## src/rtl/risc_v_ctrl_pkg.sv

```systemverilog
// Shared types and constants for the RISC-V run controller:
// controller state codes, EBREAK encoding and seven-segment glyphs.
package risc_v_ctrl_pkg;

  typedef enum logic [2:0] {
    ST_RESET_HOLD = 3'd0,
    ST_HALT       = 3'd1,
    ST_RUN        = 3'd2,
    ST_STEP       = 3'd3,
    ST_BREAK      = 3'd4
  } run_state_e;

  localparam logic [31:0] EBREAK_INST = 32'h0010_0073;

  // Active-low segments, bit order gfedcba
  localparam logic [6:0] SEG_0    = 7'b100_0000;
  localparam logic [6:0] SEG_1    = 7'b111_1001;
  localparam logic [6:0] SEG_2    = 7'b010_0100;
  localparam logic [6:0] SEG_3    = 7'b011_0000;
  localparam logic [6:0] SEG_4    = 7'b001_1001;
  localparam logic [6:0] SEG_DASH = 7'b011_1111;

  function automatic logic [6:0] state_to_seg(input logic [2:0] code);
    logic [6:0] seg;
    case (code)
      3'd0:    seg = SEG_0;
      3'd1:    seg = SEG_1;
      3'd2:    seg = SEG_2;
      3'd3:    seg = SEG_3;
      3'd4:    seg = SEG_4;
      default: seg = SEG_DASH;
    endcase
    return seg;
  endfunction

endpackage

```

## src/rtl/switch_sync_edge.sv

```systemverilog
// N-flop synchronizer for one asynchronous switch input, with an optional
// one-cycle rising-edge pulse taken from the synchronized level.
module switch_sync_edge #(
  parameter int unsigned STAGES  = 2,
  parameter bit          EDGE_EN = 1'b0
) (
  input  logic clk_i,
  input  logic rst_ni,
  input  logic d_i,
  output logic level_o,
  output logic rise_o
);

  logic [STAGES-1:0] sync_q;

  always_ff @(posedge clk_i or negedge rst_ni) begin
    if (!rst_ni) begin
      sync_q <= '0;
    end else begin
      sync_q <= {sync_q[STAGES-2:0], d_i};
    end
  end

  assign level_o = sync_q[STAGES-1];

  if (EDGE_EN) begin : g_edge
    logic prev_q;

    always_ff @(posedge clk_i or negedge rst_ni) begin
      if (!rst_ni) begin
        prev_q <= 1'b0;
      end else begin
        prev_q <= level_o;
      end
    end

    assign rise_o = level_o & ~prev_q;
  end else begin : g_no_edge
    assign rise_o = 1'b0;
  end

endmodule

```

## src/rtl/risc_v_run_ctrl.sv

```systemverilog
// Execution controller for the single-cycle RISC-V core: reset hold, halt,
// free-run, single-step and breakpoint sequencing plus a retired-instruction counter.
module risc_v_run_ctrl
  import risc_v_ctrl_pkg::*;
#(
  parameter logic [31:0] BP_ADDR     = 32'h0000_0040,
  parameter int unsigned SYNC_STAGES = 2,
  parameter int unsigned HOLD_CYCLES = 4
) (
  input  logic        CLK,
  input  logic        RST,
  input  logic [3:0]  SW,
  input  logic [31:0] PC,
  input  logic [31:0] INST_DATA,
  output logic        CPU_EN,
  output logic        HALTED,
  output logic [2:0]  STATE,
  output logic [31:0] RETIRE_CNT,
  output logic [6:0]  HEX0
);

  localparam int unsigned HOLD_W = $clog2(HOLD_CYCLES + 1);

  logic [3:0] sw_lvl;
  logic [3:0] sw_rise;

  for (genvar i = 0; i < 4; i++) begin : g_sw
    switch_sync_edge #(
      .STAGES  (SYNC_STAGES),
      .EDGE_EN ((i == 1) || (i == 3))
    ) u_sync (
      .clk_i   (CLK),
      .rst_ni  (RST),
      .d_i     (SW[i]),
      .level_o (sw_lvl[i]),
      .rise_o  (sw_rise[i])
    );
  end

  logic sync_unused;
  assign sync_unused = ^{sw_lvl[1], sw_lvl[3], sw_rise[0], sw_rise[2]};

  logic run_lvl, bp_en, step_p, clr_p, bp_hit, ebrk, en;

  assign run_lvl = sw_lvl[0];
  assign bp_en   = sw_lvl[2];
  assign step_p  = sw_rise[1];
  assign clr_p   = sw_rise[3];
  assign bp_hit  = bp_en && (PC == BP_ADDR);
  assign ebrk    = (INST_DATA == EBREAK_INST);

  run_state_e        state_q, state_d;
  logic [HOLD_W-1:0] hold_q, hold_d;
  logic [31:0]       cnt_q, cnt_d;

  always_ff @(posedge CLK or negedge RST) begin
    if (!RST) begin
      state_q <= ST_RESET_HOLD;
      hold_q  <= '0;
      cnt_q   <= '0;
    end else begin
      state_q <= state_d;
      hold_q  <= hold_d;
      cnt_q   <= cnt_d;
    end
  end

  // Step pulses are only consumed in HALT/BREAK, so any pulse produced by a
  // switch held through reset release expires while still in RESET_HOLD.
  always_comb begin
    state_d = state_q;
    hold_d  = hold_q;
    en      = 1'b0;
    case (state_q)
      ST_RESET_HOLD: begin
        if (hold_q == HOLD_W'(HOLD_CYCLES - 1)) begin
          state_d = ST_HALT;
        end else begin
          hold_d = hold_q + 1'b1;
        end
      end
      ST_HALT: begin
        if (run_lvl) begin
          state_d = ST_RUN;
        end else if (step_p) begin
          state_d = ST_STEP;
        end
      end
      ST_RUN: begin
        en = !(bp_hit || ebrk);
        if (bp_hit || ebrk) begin
          state_d = ST_BREAK;
        end else if (!run_lvl) begin
          state_d = ST_HALT;
        end
      end
      ST_STEP: begin
        en      = !ebrk;
        state_d = ebrk ? ST_BREAK : ST_HALT;
      end
      ST_BREAK: begin
        if (step_p) begin
          state_d = ST_STEP;
        end else if (!run_lvl) begin
          state_d = ST_HALT;
        end
      end
      default: state_d = ST_RESET_HOLD;
    endcase
  end

  always_comb begin
    cnt_d = cnt_q;
    if (clr_p) begin
      cnt_d = '0;
    end else if (en) begin
      cnt_d = cnt_q + 32'd1;
    end
  end

  assign CPU_EN     = en;
  assign HALTED     = (state_q == ST_HALT) || (state_q == ST_BREAK);
  assign STATE      = state_q;
  assign RETIRE_CNT = cnt_q;
  assign HEX0       = state_to_seg(state_q);

endmodule

```

## config.mk

```make
export PLATFORM = asap7
export DESIGN_NAME = risc_v_run_ctrl
export DESIGN_NICKNAME = d
export VERILOG_FILES = /design/src/rtl/risc_v_ctrl_pkg.sv /design/src/rtl/switch_sync_edge.sv /design/src/rtl/risc_v_run_ctrl.sv
export SDC_FILE = /design/constraint.sdc
export NUM_CORES = 1
export LEC_CHECK = 0
export BUFFER_PORTS_ARGS = -buffer_cell BUFx4_ASAP7_75t_R
export CELL_PAD_IN_SITES_DETAIL_PLACEMENT = 2
export CELL_PAD_IN_SITES_GLOBAL_PLACEMENT = 2
export CORE_UTILIZATION = 32
export CORNER = BC
export DETAILED_ROUTE_END_ITERATION = 7
export PLACE_DENSITY_LB_ADDON = 0.1
export SLEW_MARGIN = 20
export SYNTH_ARGS = -nofsm -noshare
export SYNTH_HDL_FRONTEND = slang
export SYNTH_SLANG_ARGS = --single-unit
```

## constraint.sdc

```tcl
# times in ps, capacitances in fF
create_clock -name CLK -period 460 [get_ports CLK]
set_input_delay 138 -clock CLK [delete_from_list [all_inputs] [get_ports CLK]]
set_output_delay 138 -clock CLK [all_outputs]
set_load 2 [all_outputs]
```

==> Yosys cells after proc, flatten, opt, wreduce, memory -nomap -nowiden <==
Index checks and enable logic that the tools add are counted.
{ "totals": {"ff_bits": 48, "in_bits": 70, "out_inout_bits": 44, "word_cells": 46} }
{ "op_classes": {"addsub": 2, "eq_ne": 9, "muxes": 12, "bitwise_logic": 5, "reduce_logical": 9} }
{ "ops": {"columns": ["operator", "count"], "rows": [
  ["32-bit 2-to-1 mux", 2],
  ["7-bit case mux with 5 select lines", 1],
  ["32-bit by 1-bit adder with 32-bit output (second input constant)", 1],
  ["32-bit by 21-bit == test with 1-bit output (second input constant)", 1],
  ["32-bit by 7-bit == test with 1-bit output (second input constant)", 1],
  ["3-bit 2-to-1 mux", 7],
  ["3-bit case mux with 5 select lines", 1],
  ["3-bit by 2-bit == test with 1-bit output (second input constant)", 3],
  ["2-bit AND reduction", 2],
  ["3-bit by 1-bit adder with 3-bit output (second input constant)", 1],
  ["3-bit by 1-bit == test with 1-bit output (second input constant)", 1],
  ["3-bit == test (second input constant)", 1],
  ["3-bit logical NOT", 1],
  ["3-bit by 1-bit inequality test with 1-bit output (second input constant)", 1],
  ["1-bit NOT", 3],
  ["1-bit AND", 2],
  ["1-bit logical NOT", 2],
  ["1-bit logical OR", 2],
  ["2-bit inequality test (second input constant)", 1],
  ["1-bit case mux with 2 select lines", 1],
  ["2-bit nonzero test", 1],
  ["1-bit logical AND", 1]
]} }

==> Longest topological paths before layout <==
Gate-level depths: netlist of run 1.
{ "depth": {"word_depth": 7, "ltp_mapped": 8, "depth_no_buf": 6} }

==> Hierarchy <==
From an unflattened synthesis of run 1, not the netlist that was laid out.
{ "hier_totals": {"hier_cells": 317, "area_unflattened_um2": 45.081} }
{ "modules_own_cells": {"columns": ["mod", "n_inst", "cells_per_inst", "area_per_inst_um2", "seq_area_each_um2"], "rows": [
  ["risc_v_run_ctrl", 1, 289, 40.066, 14.405],
  ["switch_sync_edge (g_sw[1].u_sync ...)", 2, 7, 1.443, 1.137],
  ["switch_sync_edge (g_sw[0].u_sync ...)", 2, 7, 1.064, 0.758]
]} }

==> Worst setup path after synthesis of run 1 <==
OpenSTA, ideal clock, no wires.
{ "synth_timing": {"path_type": "input -> output", "startpoint": "input port INST_DATA[18]", "endpoint": "output port CPU_EN", "arrival_time_ps": 302.2, "required_time_ps": 322.0, "path_slack_ps": 19.8, "path_stages": 6, "n_path_buf": 1, "path_cell_list": "OR4x1 > OR5x1 > OR4x1 > OA31x2 > BUFx2 > AND2x2"} }
{ "synth_between": {"elab_chain_cells": 4, "elab_cells_between_ends": 5, "cone_classes": "1 x eq/ne; 1 x mux; 3 x reduce/logical"} }
{ "synth_rtl": {"columns": ["item", "line", "text"], "rows": [
  ["start, declared", "risc_v_run_ctrl.sv:14", "input logic [31:0] INST_DATA,"],
  ["32-bit by 21-bit == test with 1-bit output (*)", "risc_v_run_ctrl.sv:50", "assign ebrk = (INST_DATA == EBREAK_INST);"],
  ["1-bit logical OR", "risc_v_run_ctrl.sv:90", "en = !(bp_hit || ebrk);"],
  ["1-bit logical NOT", "risc_v_run_ctrl.sv:90", null],
  ["1-bit case mux with 2 select lines (*)", "risc_v_run_ctrl.sv:74", "case (state_q)"],
  ["end, declared", "risc_v_run_ctrl.sv:15", "output logic CPU_EN,"]
]} }
Mark *: on every way between the ends. The rest lies on a longest branch, timed or not.

==> Final worst setup path of run 1 <==
Same ends and word-level chain as after synthesis.

==> results.txt, run 1 <==
----------------------------------------------------
[Worst setup path]
  R2R cell count ... 6
  Crit path max fanout ... 3
  Worst path max stage delay ... 38 ps
  Largest delay contributor family on the critical path ... simple AND/OR/NAND/NOR gates
  Critical path data required time ... between 300 and 400 ps
  Startpoint kind of the worst setup timing path ... input pin
  Signal arrival time at the worst endpoint ... 312 ps
  CP Depth ... 7
  Worst-path cell with the longest stage delay ... OR5x1_ASAP7_75t_R
  Classification of the worst setup path ... in -> out
  Crit path cell chain ... BUFx4, OR4x1, OR5x1, OR4x1, OA31x2, AND2x2, BUFx4
  Type of element capturing the critical path ... output port
  Number of buffers and inverters on the critical path ... 2

[Placement]
  Pre-CTS setup slack ... a little over 9 ps
  Half-perimeter wire length after placement ... approximately 1.0 mm
  Global placement routability congestion ... between 0.5 and 0.6
  Input/output buffers ... around 110

[Global route]
  Largest net degree at the start of global routing ... 49
  Global-route wire length before repair ... roughly 2.1 mm
  Congestion Overflow GR ... 0
  Via count of the first global-routing pass ... about 4200
  GRT Total Usage ... under 10%

[Synthesis]
  Mapped Area ... 45.9 um2
  Flops & latches, synth ... 48
  Avg Synthesized Cell Area ... 0.129 um2
  Sequential element share of the synthesized area ... approximately two fifths
  Synthesized netlist cell count ... roughly 360
  Synth unique cells ... 31
  Number of warning messages in the yosys log ... 1

[Timing]
  Layout Skew ... between 3 and 4 ps
  Worst max-slew margin expressed relative to the limit ... about two fifths
  Number of pins exceeding their max-slew limit in the final report ... 0
  Crit share post-route ... 97.9%
  Worst slew pin tran ... 195 ps
  Final hold viol count ... 0
  Setup Viol. Count Final ... 0
  Post-route setup slack ... between 9 and 10 ps
  Unrepaired setup endpoints after global routing ... false
  Min Clock Period, post-route ... about 450 ps
  Aggregate negative setup slack ... 0 ps
  Maximum operating frequency ... 2.22 GHz

[Cells and area]
  Count of filler cells inserted in the layout ... 946
  Area grow syn2layout ... 33.9%
  Antenna cell count ... 0
  Post-layout nets ... ~570
  Fraction of final layout cells with drive strength greater than 1 ... between 30% and 40%

[Die]
  Horiz. Die Dim ... around 14 um
  Effective utilization at floorplan ... between 30% and 40%
  Area of the die ... between 150 and 200 um2
  Number of cell rows ... 44
  Area of the placeable core ... 142 um2
  Ports ... ~110
  Vert. Die Dim ... approximately 14 um

[Flow run]
  Max capacitance violation total ... 0

[CTS]
  Root buf cell ... BUFx4_ASAP7_75t_R
  Clock insertion delay at the later pin of the skew report ... ~46 ps
  TritonCTS clock tree ... built
  CTS Buf Count ... 5
  Number of buffers added for setup after CTS ... 0
  Post-cts sizing count ... 0
  Count of hold buffers inserted by post-cts repair ... 0
  Clock Pin Slew Worst Setup and Hold Paths ... roughly 22 ps
  CTS Buffer Depth ... 2
  Sink count of the clock tree ... 48
  H-tree depth ... 2

[Drt]
  Aggregate routed wire length ... 1.35 mm
  Total iterations of the first detailed-routing run ... 3
  Via count normalized by instance count ... ~6.9
  Number of design rule violations left after detail routing ... 0
  Drt first-iter violations ... 68
  Count of nets left with antenna violations after detail routing ... 0
  Via count ... about 4000
  Average detailed-routed wire length per instance ... 2.28 um

[Pwr]
  Final Total Pwr ... around 0.42 mW
  Lkg Pwr ... roughly 32 nW
  Largest vdd supply drop ... around 2300 uV
  P per Cell Area ... slightly below 7000 mW/mm2

[Hold path]
  Cell depth of the worst hold path ... 1
  Path class of the lowest-slack min-delay path ... reg -> reg

[Run status]
  Result of the run ... completed

----------------------------------------------------
-- layout make-up --
class                           count  area [um2]  share of cell area (%)
Clock inverter                      3       0.262                   0.427
Inverter                           64        2.80                    4.55
Tie cell                           48        2.10                    3.41
Sequential cell                    48        18.2                    29.6
Clock buffer                        5       0.510                   0.830
Timing Repair Buffer              115        11.7                    19.0
Multi-Input combinational cell    222        23.3                    38.0
Tap cell                           88        2.57                    4.17
-- placed cells by master (no fill, tap or decap), types with 2 or more instances in the layout --
cell type                count
NOR3x1_ASAP7_75t_R           7
AND2x2_ASAP7_75t_R          18
OR4x1_ASAP7_75t_R           26
OA31x2_ASAP7_75t_R           3
AOI211x1_ASAP7_75t_R         3
OR5x1_ASAP7_75t_R           16
OR2x2_ASAP7_75t_R            9
AND5x1_ASAP7_75t_R          14
AO21x1_ASAP7_75t_R          26
OA211x2_ASAP7_75t_R          2
NAND2x1_ASAP7_75t_R          6
BUFx3_ASAP7_75t_R            2
AND4x1_ASAP7_75t_R           2
NOR2x1_ASAP7_75t_R           8
BUFx4_ASAP7_75t_R          118
OAI21x1_ASAP7_75t_R          8
DFFASRHQNx1_ASAP7_75t_R     48
AO32x1_ASAP7_75t_R           6
AND3x1_ASAP7_75t_R          10
AOI21x1_ASAP7_75t_R          9
AO31x2_ASAP7_75t_R           2
INVx1_ASAP7_75t_R           64
OR3x1_ASAP7_75t_R           34
OA21x2_ASAP7_75t_R           7
TIEHIx1_ASAP7_75t_R         48
-- report_power, final --
group	internal [mW]	switching, mW
clock	0.0307	0.0588
combinational	0.0967	0.106
sequential	0.114	0.0179
total	0.241	0.183
-- kinds of logic after synthesis --
family          count (synthesis)  synth area share (%)
compound gates                 69                  17.4
xor+xnor                        1                 0.349
buf+inv                        85                  9.46
flops                          48                  39.6
other cells                     1                0.0952
simple gates                  152                  33.1
-- synthesized netlist by cell type --
master                   number  area, um2
INVx1_ASAP7_75t_R            64       2.80
DFFASRHQNx1_ASAP7_75t_R      48       18.2
OR3x1_ASAP7_75t_R            34       2.97
AO21x1_ASAP7_75t_R           26       2.27
OR4x1_ASAP7_75t_R            26       2.65
BUFx2_ASAP7_75t_R            20       1.46
AND2x2_ASAP7_75t_R           18       1.57
OR5x1_ASAP7_75t_R            16       1.87
AND5x1_ASAP7_75t_R           14       1.63
AND3x1_ASAP7_75t_R           10      0.875
AOI21x1_ASAP7_75t_R           9       1.05
OR2x2_ASAP7_75t_R             9      0.787
NOR2x1_ASAP7_75t_R            8      0.700
OAI21x1_ASAP7_75t_R           8      0.933
NOR3x1_ASAP7_75t_R            7       1.12
OA21x2_ASAP7_75t_R            7      0.714
AO32x1_ASAP7_75t_R            6      0.700
NAND2x1_ASAP7_75t_R           6      0.525
AOI211x1_ASAP7_75t_R          3      0.525
OA31x2_ASAP7_75t_R            3      0.656
AND4x1_ASAP7_75t_R            2      0.204
AO31x2_ASAP7_75t_R            2      0.467
OA211x2_ASAP7_75t_R           2      0.233
AO33x2_ASAP7_75t_R            1      0.146
AOI22x1_ASAP7_75t_R           1      0.146
BUFx3_ASAP7_75t_R             1     0.0875
NAND3x1_ASAP7_75t_R           1      0.160
OA22x2_ASAP7_75t_R            1      0.146
OR4x2_ASAP7_75t_R             1      0.117
TIEHIx1_ASAP7_75t_R           1     0.0437
XNOR2x2_ASAP7_75t_R           1      0.160
-- path summary, 6_finish.rpt --
| check | from | end | slack, ps |
|---|---|---|---|
| worst max register to register | RETIRE_CNT[1]$_DFFE_PN0P_ | RETIRE_CNT[31]$_DFFE_PN0P_ | 181 |
| worst max-delay path | INST_DATA[18] | CPU_EN | 10 |
| max in group asynchronous | RST | RETIRE_CNT[14]$_DFFE_PN0P_ | 323 |
| worst min register to register | g_sw[3].u_sync.sync_q[0]$_DFF_PN0_ | g_sw[3].u_sync.sync_q[1]$_DFF_PN0_ | 31 |
| worst min-delay path | g_sw[3].u_sync.sync_q[0]$_DFF_PN0_ | g_sw[3].u_sync.sync_q[1]$_DFF_PN0_ | 31 |
| min in group asynchronous | RST | RETIRE_CNT[28]$_DFFE_PN0P_ | 96 |
-- sequential cells by signal (all words and copies together), names as in the netlist --
signal,cells
RETIRE_CNT,32
g_sw.u_sync.sync_q,8
STATE,3
hold_q,3
g_sw.u_sync.g_edge.prev_q,2
-- routing by layer --
layer / GRT usage (%) / routed length, um / up-vias
M6: 0 / 0 / 0
M1: - / - / 1525
M2: 17.2 / 504 / 2266
M7: 0 / 0 / -
M5: 2.32 / 46 / 0
M4: 4.35 / 122 / 56
M3: 17.9 / 680 / 225
-- through the flow --
stage               instance area, um2  util [%]  hold slack [ps]  std cells
floorplan                         48.0         -             30.8        403
global placement                  60.7      42.8             31.1        585
detailed placement                60.7      42.8             31.4        585
CTS                               61.5      43.4             30.8        593
global route                      61.5      43.4             32.5        593
finish                            61.5      43.4             31.2        593
(Power assumes the default switching activity.)
==> run 2: changes to the inputs <==
CORE_ASPECT_RATIO = 1.5   (was default)
==> run 2 against run 1 <==
Clock-buffer cell count grew 2. Wire length grew 2.1%. Final cell count grew 3.5%. Via count grew 0.12%. Core utilization grew 0.67 points. Clock skew grew 0.56 ps. Setup slack gained 1.7 ps. Critical path depth is the same. First-iteration DRC count grew 34%. Die area grew 0.50%. Maximum frequency grew 0.38%. Critical endpoint unchanged. Highest routed layer unchanged.
==> results.txt, run 2 (same netlist as run 1, synthesis figures left out) <==
----------------------------------------------------
[CTS]
  Post-cts sizing count ... 0
  Number of buffers added for setup after CTS ... 0
  Clock Pin Slew Worst Setup and Hold Paths ... roughly 23 ps
  Root buf cell ... BUFx4_ASAP7_75t_R
  Clock insertion delay at the later pin of the skew report ... 46 ps
  Count of hold buffers inserted by post-cts repair ... 0
  H-tree depth ... 2
  CTS Buffer Depth ... 2
  TritonCTS clock tree ... built
  Sink count of the clock tree ... between 40 and 50
  CTS Buf Count ... 5

[Timing]
  Min Clock Period, post-route ... about 450 ps
  Setup Viol. Count Final ... 0
  Layout Skew ... 4.19 ps
  Crit share post-route ... 97.5%
  Aggregate negative setup slack ... 0 ps
  Worst max-slew margin expressed relative to the limit ... around two fifths
  Final hold viol count ... 0
  Maximum operating frequency ... between 2 and 2.5 GHz
  Unrepaired setup endpoints after global routing ... false
  Number of pins exceeding their max-slew limit in the final report ... 0
  Worst slew pin tran ... between 150 and 200 ps
  Post-route setup slack ... 11.3 ps

[Drt]
  Total iterations of the first detailed-routing run ... 4
  Highest Signal Layer ... M5
  Aggregate routed wire length ... between 1 and 1.5 mm
  Drt first-iter violations ... 91
  Total length of routed M4 wires ... between 90 and 100 um
  Average detailed-routed wire length per instance ... around 2.3 um
  Via count normalized by instance count ... between 6 and 7
  Wire length on M2 ... about 490 um
  Count of nets left with antenna violations after detail routing ... 0
  Number of design rule violations left after detail routing ... 0
  Routed length on M3 ... 732 um
  Via count ... around 4100

[Die]
  Effective utilization at floorplan ... 32.4%
  Horiz. Die Dim ... between 10 and 15 um
  Area of the placeable core ... 142 um2
  Area of the die ... 196 um2
  Ports ... around 110
  Number of cell rows ... 54
  Vert. Die Dim ... 16.7 um

[Worst setup path]
  Signal arrival time at the worst endpoint ... between 300 and 400 ps
  Worst path max stage delay ... approximately 37 ps
  Largest delay contributor family on the critical path ... simple AND/OR/NAND/NOR gates
  Launch instance of the worst register-to-register path ... RETIRE_CNT[0]$_DFFE_PN0P_
  Startpoint kind of the worst setup timing path ... input pin
  Crit path cell chain ... BUFx4, OR4x1, OR5x1, OR4x1, OA31x2, AND2x2, BUFx4
  Type of element capturing the critical path ... output port
  Classification of the worst setup path ... in -> out
  Critical path data required time ... approximately 320 ps
  Setup crit start ... INST_DATA[18]
  Number of buffers and inverters on the critical path ... 2
  Worst-path cell with the longest stage delay ... OR5x1_ASAP7_75t_R
  Crit path max fanout ... 3

[Global route]
  Congestion Overflow GR ... 0
  Via count of the first global-routing pass ... about 4200
  GRT Total Usage ... between 8 and 9%
  Largest net degree at the start of global routing ... 49
  Global-route wire length before repair ... around 2.2 mm

[Run status]
  Result of the run ... completed

[Pwr]
  Power Internal ... around 0.26 mW
  P per Cell Area ... ~7000 mW/mm2
  Seq pwr share ... between 20 and 30%
  Lkg Pwr ... 32.5 nW
  Share of power burned in combinational logic ... between 40% and 50%
  Portion of total power attributed to the clock network ... approximately a quarter
  Net switching power figure ... approximately 0.18 mW
  Final Total Pwr ... about 0.44 mW
  Switching fraction of total power ... 40.7%
  Largest vdd supply drop ... around 2200 uV

[Placement]
  Half-perimeter wire length after placement ... between 1 and 1.5 mm
  Cell Area, Placed ... roughly 61 um2
  Pre-CTS setup slack ... about 12 ps
  Global placement routability congestion ... around 0.53
  Input/output buffers ... 113

[Cells and area]
  Most frequent standard cell in the layout excluding fill and tap cells ... BUFx4_ASAP7_75t_R
  Fraction of the core area covered by cells at the end of the flow ... about 44%
  Area grow syn2layout ... 35.9%
  Final std cell area, no fill ... roughly 62 um2
  Fraction of final layout cells with drive strength greater than 1 ... 33.4%
  Commonest cells after routing, fill and taps aside ... BUFx4_ASAP7_75t_R, INVx1_ASAP7_75t_R, DFFASRHQNx1_ASAP7_75t_R, TIEHIx1_ASAP7_75t_R, OR3x1_ASAP7_75t_R
  Post-layout nets ... between 500 and 600
  Count of filler cells inserted in the layout ... about 950
  Antenna cell count ... 0
  Max reg flops ... 32

[Hold path]
  Worst hold start ... g_sw[1].u_sync.sync_q[0]$_DFF_PN0_
  Path class of the lowest-slack min-delay path ... reg -> reg

[Flow run]
  Max capacitance violation total ... 0

----------------------------------------------------
run 2: cell types whose count changed in the layout (fill, tap and decap cells not counted):
| cell | delta |
|---|---|
| BUFx8_ASAP7_75t_R | +1 |
| INVx3_ASAP7_75t_R | -1 |
| BUFx12_ASAP7_75t_R | +1 |
| INVx4_ASAP7_75t_R | -1 |
| BUFx3_ASAP7_75t_R | +1 |
run 2: final timing paths:
kind / endpoint / slack, ps / depth (start not counted)
worst max-delay path: CPU_EN / 11 / 7
max in group asynchronous: RETIRE_CNT[20]$_DFFE_PN0P_ / 324 / 1
min in group asynchronous: RETIRE_CNT[9]$_DFFE_PN0P_ / 103 / 1
worst max register to register: RETIRE_CNT[31]$_DFFE_PN0P_ / 180 / 6
worst min register to register: g_sw[1].u_sync.sync_q[1]$_DFF_PN0_ / 32 / 1
worst min-delay path: g_sw[1].u_sync.sync_q[1]$_DFF_PN0_ / 32 / 1
run 2: per-layer routing:
layer / vias to the layer above / global-route usage, %
M6: 0 / 0
M4: 70 / 2.79
M5: 0 / 3.31
M3: 221 / 19.2
M1: 1527 / -
M2: 2259 / 17.2
M7: - / 0
run 2: worst register-to-register path, delay by kind of cell, from the launching register on:
| kind | cells | stage delay, ps |
|---|---|---|
| simple gates | 5 | 203 |
| flops | 1 | 58 |
| compound gates | 1 | 7 |
run 2: power by group through the flow:
| stage | Clock (mW) | Combinational (mW) | Sequential [mW] |
|---|---|---|---|
| after CTS | 0.111 | 0.206 | 0.132 |
| final | 0.109 | 0.203 | 0.131 |
| after global placement | 0 | 0.204 | 0.135 |
| after floorplan | 0 | 0.140 | 0.123 |
| after global routing | 0.115 | 0.213 | 0.133 |
| after detailed placement | 0 | 0.205 | 0.135 |
run 2: per-stage QoR:
stage | cells | hold slack (ps)
global placement | 606 | 31.0
CTS | 614 | 32.1
finish | 614 | 31.8
detailed placement | 606 | 32.1
global route | 614 | 32.8
floorplan | 403 | 30.8
run 2: cell type report:
cell class                 count  area (um2)  share of cell area [%]
clock buffer                   7       0.919                    1.47
clock inverter                 1       0.102                   0.164
inverter                      64        2.80                    4.49
multi-input combinational    222        23.3                    37.4
sequential                    48        18.2                    29.2
tap                          108        3.15                    5.05
tie                           48        2.10                    3.36
timing repair buffer         116        11.8                    18.9
==> run 3: changes to the inputs <==
REMOVE_ABC_BUFFERS = 1   (was default)
==> run 3 against run 2 <==
Sequential power barely moved. Flip-flop and latch count did not move. Maximum frequency fell by 0.39%. Critical endpoint unchanged. Largest power group unchanged.
==> results.txt, run 3 (same netlist as run 1, synthesis figures left out) <==
----------------------------------------------------
[Run status]
  Result of the run ... completed

[Drt]
  Via count normalized by instance count ... roughly 6.7
  Routed length on M3 ... approximately 750 um
  Total length of routed M4 wires ... between 90 and 100 um
  Total iterations of the first detailed-routing run ... 3
  Count of nets left with antenna violations after detail routing ... 0
  Average detailed-routed wire length per instance ... between 2 and 2.5 um
  Wire length on M2 ... about 450 um
  Aggregate routed wire length ... around 1.4 mm
  Number of design rule violations left after detail routing ... 0
  Via count ... around 4100
  Drt first-iter violations ... 78

[Timing]
  Unrepaired setup endpoints after global routing ... false
  Number of pins exceeding their max-slew limit in the final report ... 0
  Worst max-slew margin expressed relative to the limit ... 37.9%
  Setup Viol. Count Final ... 0
  Aggregate negative setup slack ... 0 ps
  Maximum operating frequency ... ~2.2 GHz
  Worst slew pin tran ... about 200 ps
  Crit share post-route ... ~98%
  Layout Skew ... between 4 and 5 ps
  Min Clock Period, post-route ... between 400 and 500 ps
  Final hold viol count ... 0
  Worst hold slack ... just over 30 ps

[Cells and area]
  Fraction of the core area covered by cells at the end of the flow ... between 40% and 50%
  Post-layout nets ... ~580
  Area grow syn2layout ... 35.5%
  Antenna cell count ... 0
  Most frequent standard cell in the layout excluding fill and tap cells ... BUFx4_ASAP7_75t_R
  Max reg flops ... 32
  Fraction of final layout cells with drive strength greater than 1 ... about a third
  Count of filler cells inserted in the layout ... slightly below 1000
  Final Instance Count excl. Fillers ... around 610
  Commonest cells after routing, fill and taps aside ... BUFx4_ASAP7_75t_R, INVx1_ASAP7_75t_R, DFFASRHQNx1_ASAP7_75t_R, TIEHIx1_ASAP7_75t_R, OR3x1_ASAP7_75t_R

[Pwr]
  Final Total Pwr ... between 0.4 and 0.5 mW
  P per Cell Area ... between 6000 and 7000 mW/mm2
  Largest vdd supply drop ... 3250 uV
  Lkg Pwr ... roughly 32 nW

[Worst setup path]
  Signal arrival time at the worst endpoint ... 312 ps
  Critical path data required time ... 322 ps
  Worst path max stage delay ... between 30 and 40 ps
  Startpoint kind of the worst setup timing path ... input pin
  Crit path cell chain ... BUFx4, OR4x1, OR5x1, OR4x1, OA31x2, AND2x2, BUFx4
  Classification of the worst setup path ... in -> out
  Worst-path cell with the longest stage delay ... OR5x1_ASAP7_75t_R
  Type of element capturing the critical path ... output port
  Number of buffers and inverters on the critical path ... 2
  Crit path max fanout ... 3
  Largest delay contributor family on the critical path ... simple AND/OR/NAND/NOR gates

[Placement]
  Half-perimeter wire length after placement ... approximately 1.1 mm
  Global placement routability congestion ... between 0.5 and 0.6
  Input/output buffers ... ~110
  Number of instances in the placed design ... between 600 and 700

[Die]
  Area of the placeable core ... between 100 and 150 um2
  Vert. Die Dim ... between 15 and 20 um
  Area of the die ... between 150 and 200 um2
  Ports ... 114
  Number of cell rows ... 54
  Horiz. Die Dim ... between 10 and 15 um
  Effective utilization at floorplan ... between 30% and 40%

[CTS]
  Clock insertion delay at the later pin of the skew report ... ~45 ps
  Post-cts sizing count ... 0
  TritonCTS clock tree ... built
  Clock Pin Slew Worst Setup and Hold Paths ... ~20 ps
  Count of hold buffers inserted by post-cts repair ... 0
  Sink count of the clock tree ... 48
  Root buf cell ... BUFx4_ASAP7_75t_R
  CTS Buffer Depth ... 2
  Number of buffers added for setup after CTS ... 0
  H-tree depth ... 2
  CTS Buf Count ... 5

[Global route]
  GRT Total Usage ... between 8 and 9%
  Via count of the first global-routing pass ... roughly 4200
  Largest net degree at the start of global routing ... a little under 50
  Global-route wire length before repair ... approximately 2.2 mm
  Congestion Overflow GR ... 0

[Hold path]
  Path class of the lowest-slack min-delay path ... reg -> reg

[Flow run]
  Max capacitance violation total ... 0

----------------------------------------------------
## run 3: path summary, 6_finish.rpt
kind,start,end,slack (ps),cells after the start
max reg2reg,RETIRE_CNT[1]$_DFFE_PN0P_,RETIRE_CNT[25]$_DFFE_PN0P_,180,6
max,INST_DATA[18],CPU_EN,10,7
min reg2reg,g_sw[2].u_sync.sync_q[0]$_DFF_PN0_,g_sw[2].u_sync.sync_q[1]$_DFF_PN0_,31,1
min in group asynchronous,RST,g_sw[0].u_sync.sync_q[0]$_DFF_PN0_,100,1
max in group asynchronous,RST,RETIRE_CNT[23]$_DFFE_PN0P_,323,1
min,g_sw[2].u_sync.sync_q[0]$_DFF_PN0_,g_sw[2].u_sync.sync_q[1]$_DFF_PN0_,31,1
## run 3: worst register-to-register path, stage delays in order, from the launching register on
cell,delay [ps]
DFFASRHQNx1_ASAP7_75t_R,56
OR4x2_ASAP7_75t_R,46
OR4x1_ASAP7_75t_R,50
OR3x1_ASAP7_75t_R,45
OR3x1_ASAP7_75t_R,27
OR5x1_ASAP7_75t_R,35
OAI21x1_ASAP7_75t_R,7
## run 3: cell type report
cell class	count	area [um2]	share of cell area (%)
Tie cell	48	2.10	3.37
Multi-Input combinational cell	222	23.3	37.5
Clock inverter	1	0.0875	0.141
Inverter	64	2.80	4.50
Timing Repair Buffer	116	11.8	19.0
Tap cell	108	3.15	5.06
Sequential cell	48	18.2	29.2
Clock buffer	7	0.758	1.22
## run 3: power by group
group          internal [mW]  switching [mW]  total [mW]  leakage (nW)
combinational         0.0968           0.104       0.201          26.5
sequential             0.114          0.0174       0.131          5.09
clock                 0.0402          0.0541      0.0943         0.641
total                  0.251           0.175       0.426          32.3
## run 3: routing by layer
metal | part of all wire (%) | vias to the layer above | global-route usage [%]
M1 | - | 1527 | -
M2 | 33 | 2273 | 16.6
M3 | 54 | 216 | 19.8
M4 | 6.6 | 85 | 1.92
M5 | 6.6 | 0 | 3.74
M6 | 0 | 0 | 0
M7 | 0 | - | 0
## run 3: through the flow
| stage | worst slack, ps | area [um2] |
|---|---|---|
| floorplan | 22.9 | 46.4 |
| global placement | 11.4 | 61.4 |
| detailed placement | 8.53 | 61.4 |
| CTS | 8.08 | 62.2 |
| global route | 5.46 | 62.2 |
| finish | 9.56 | 62.2 |
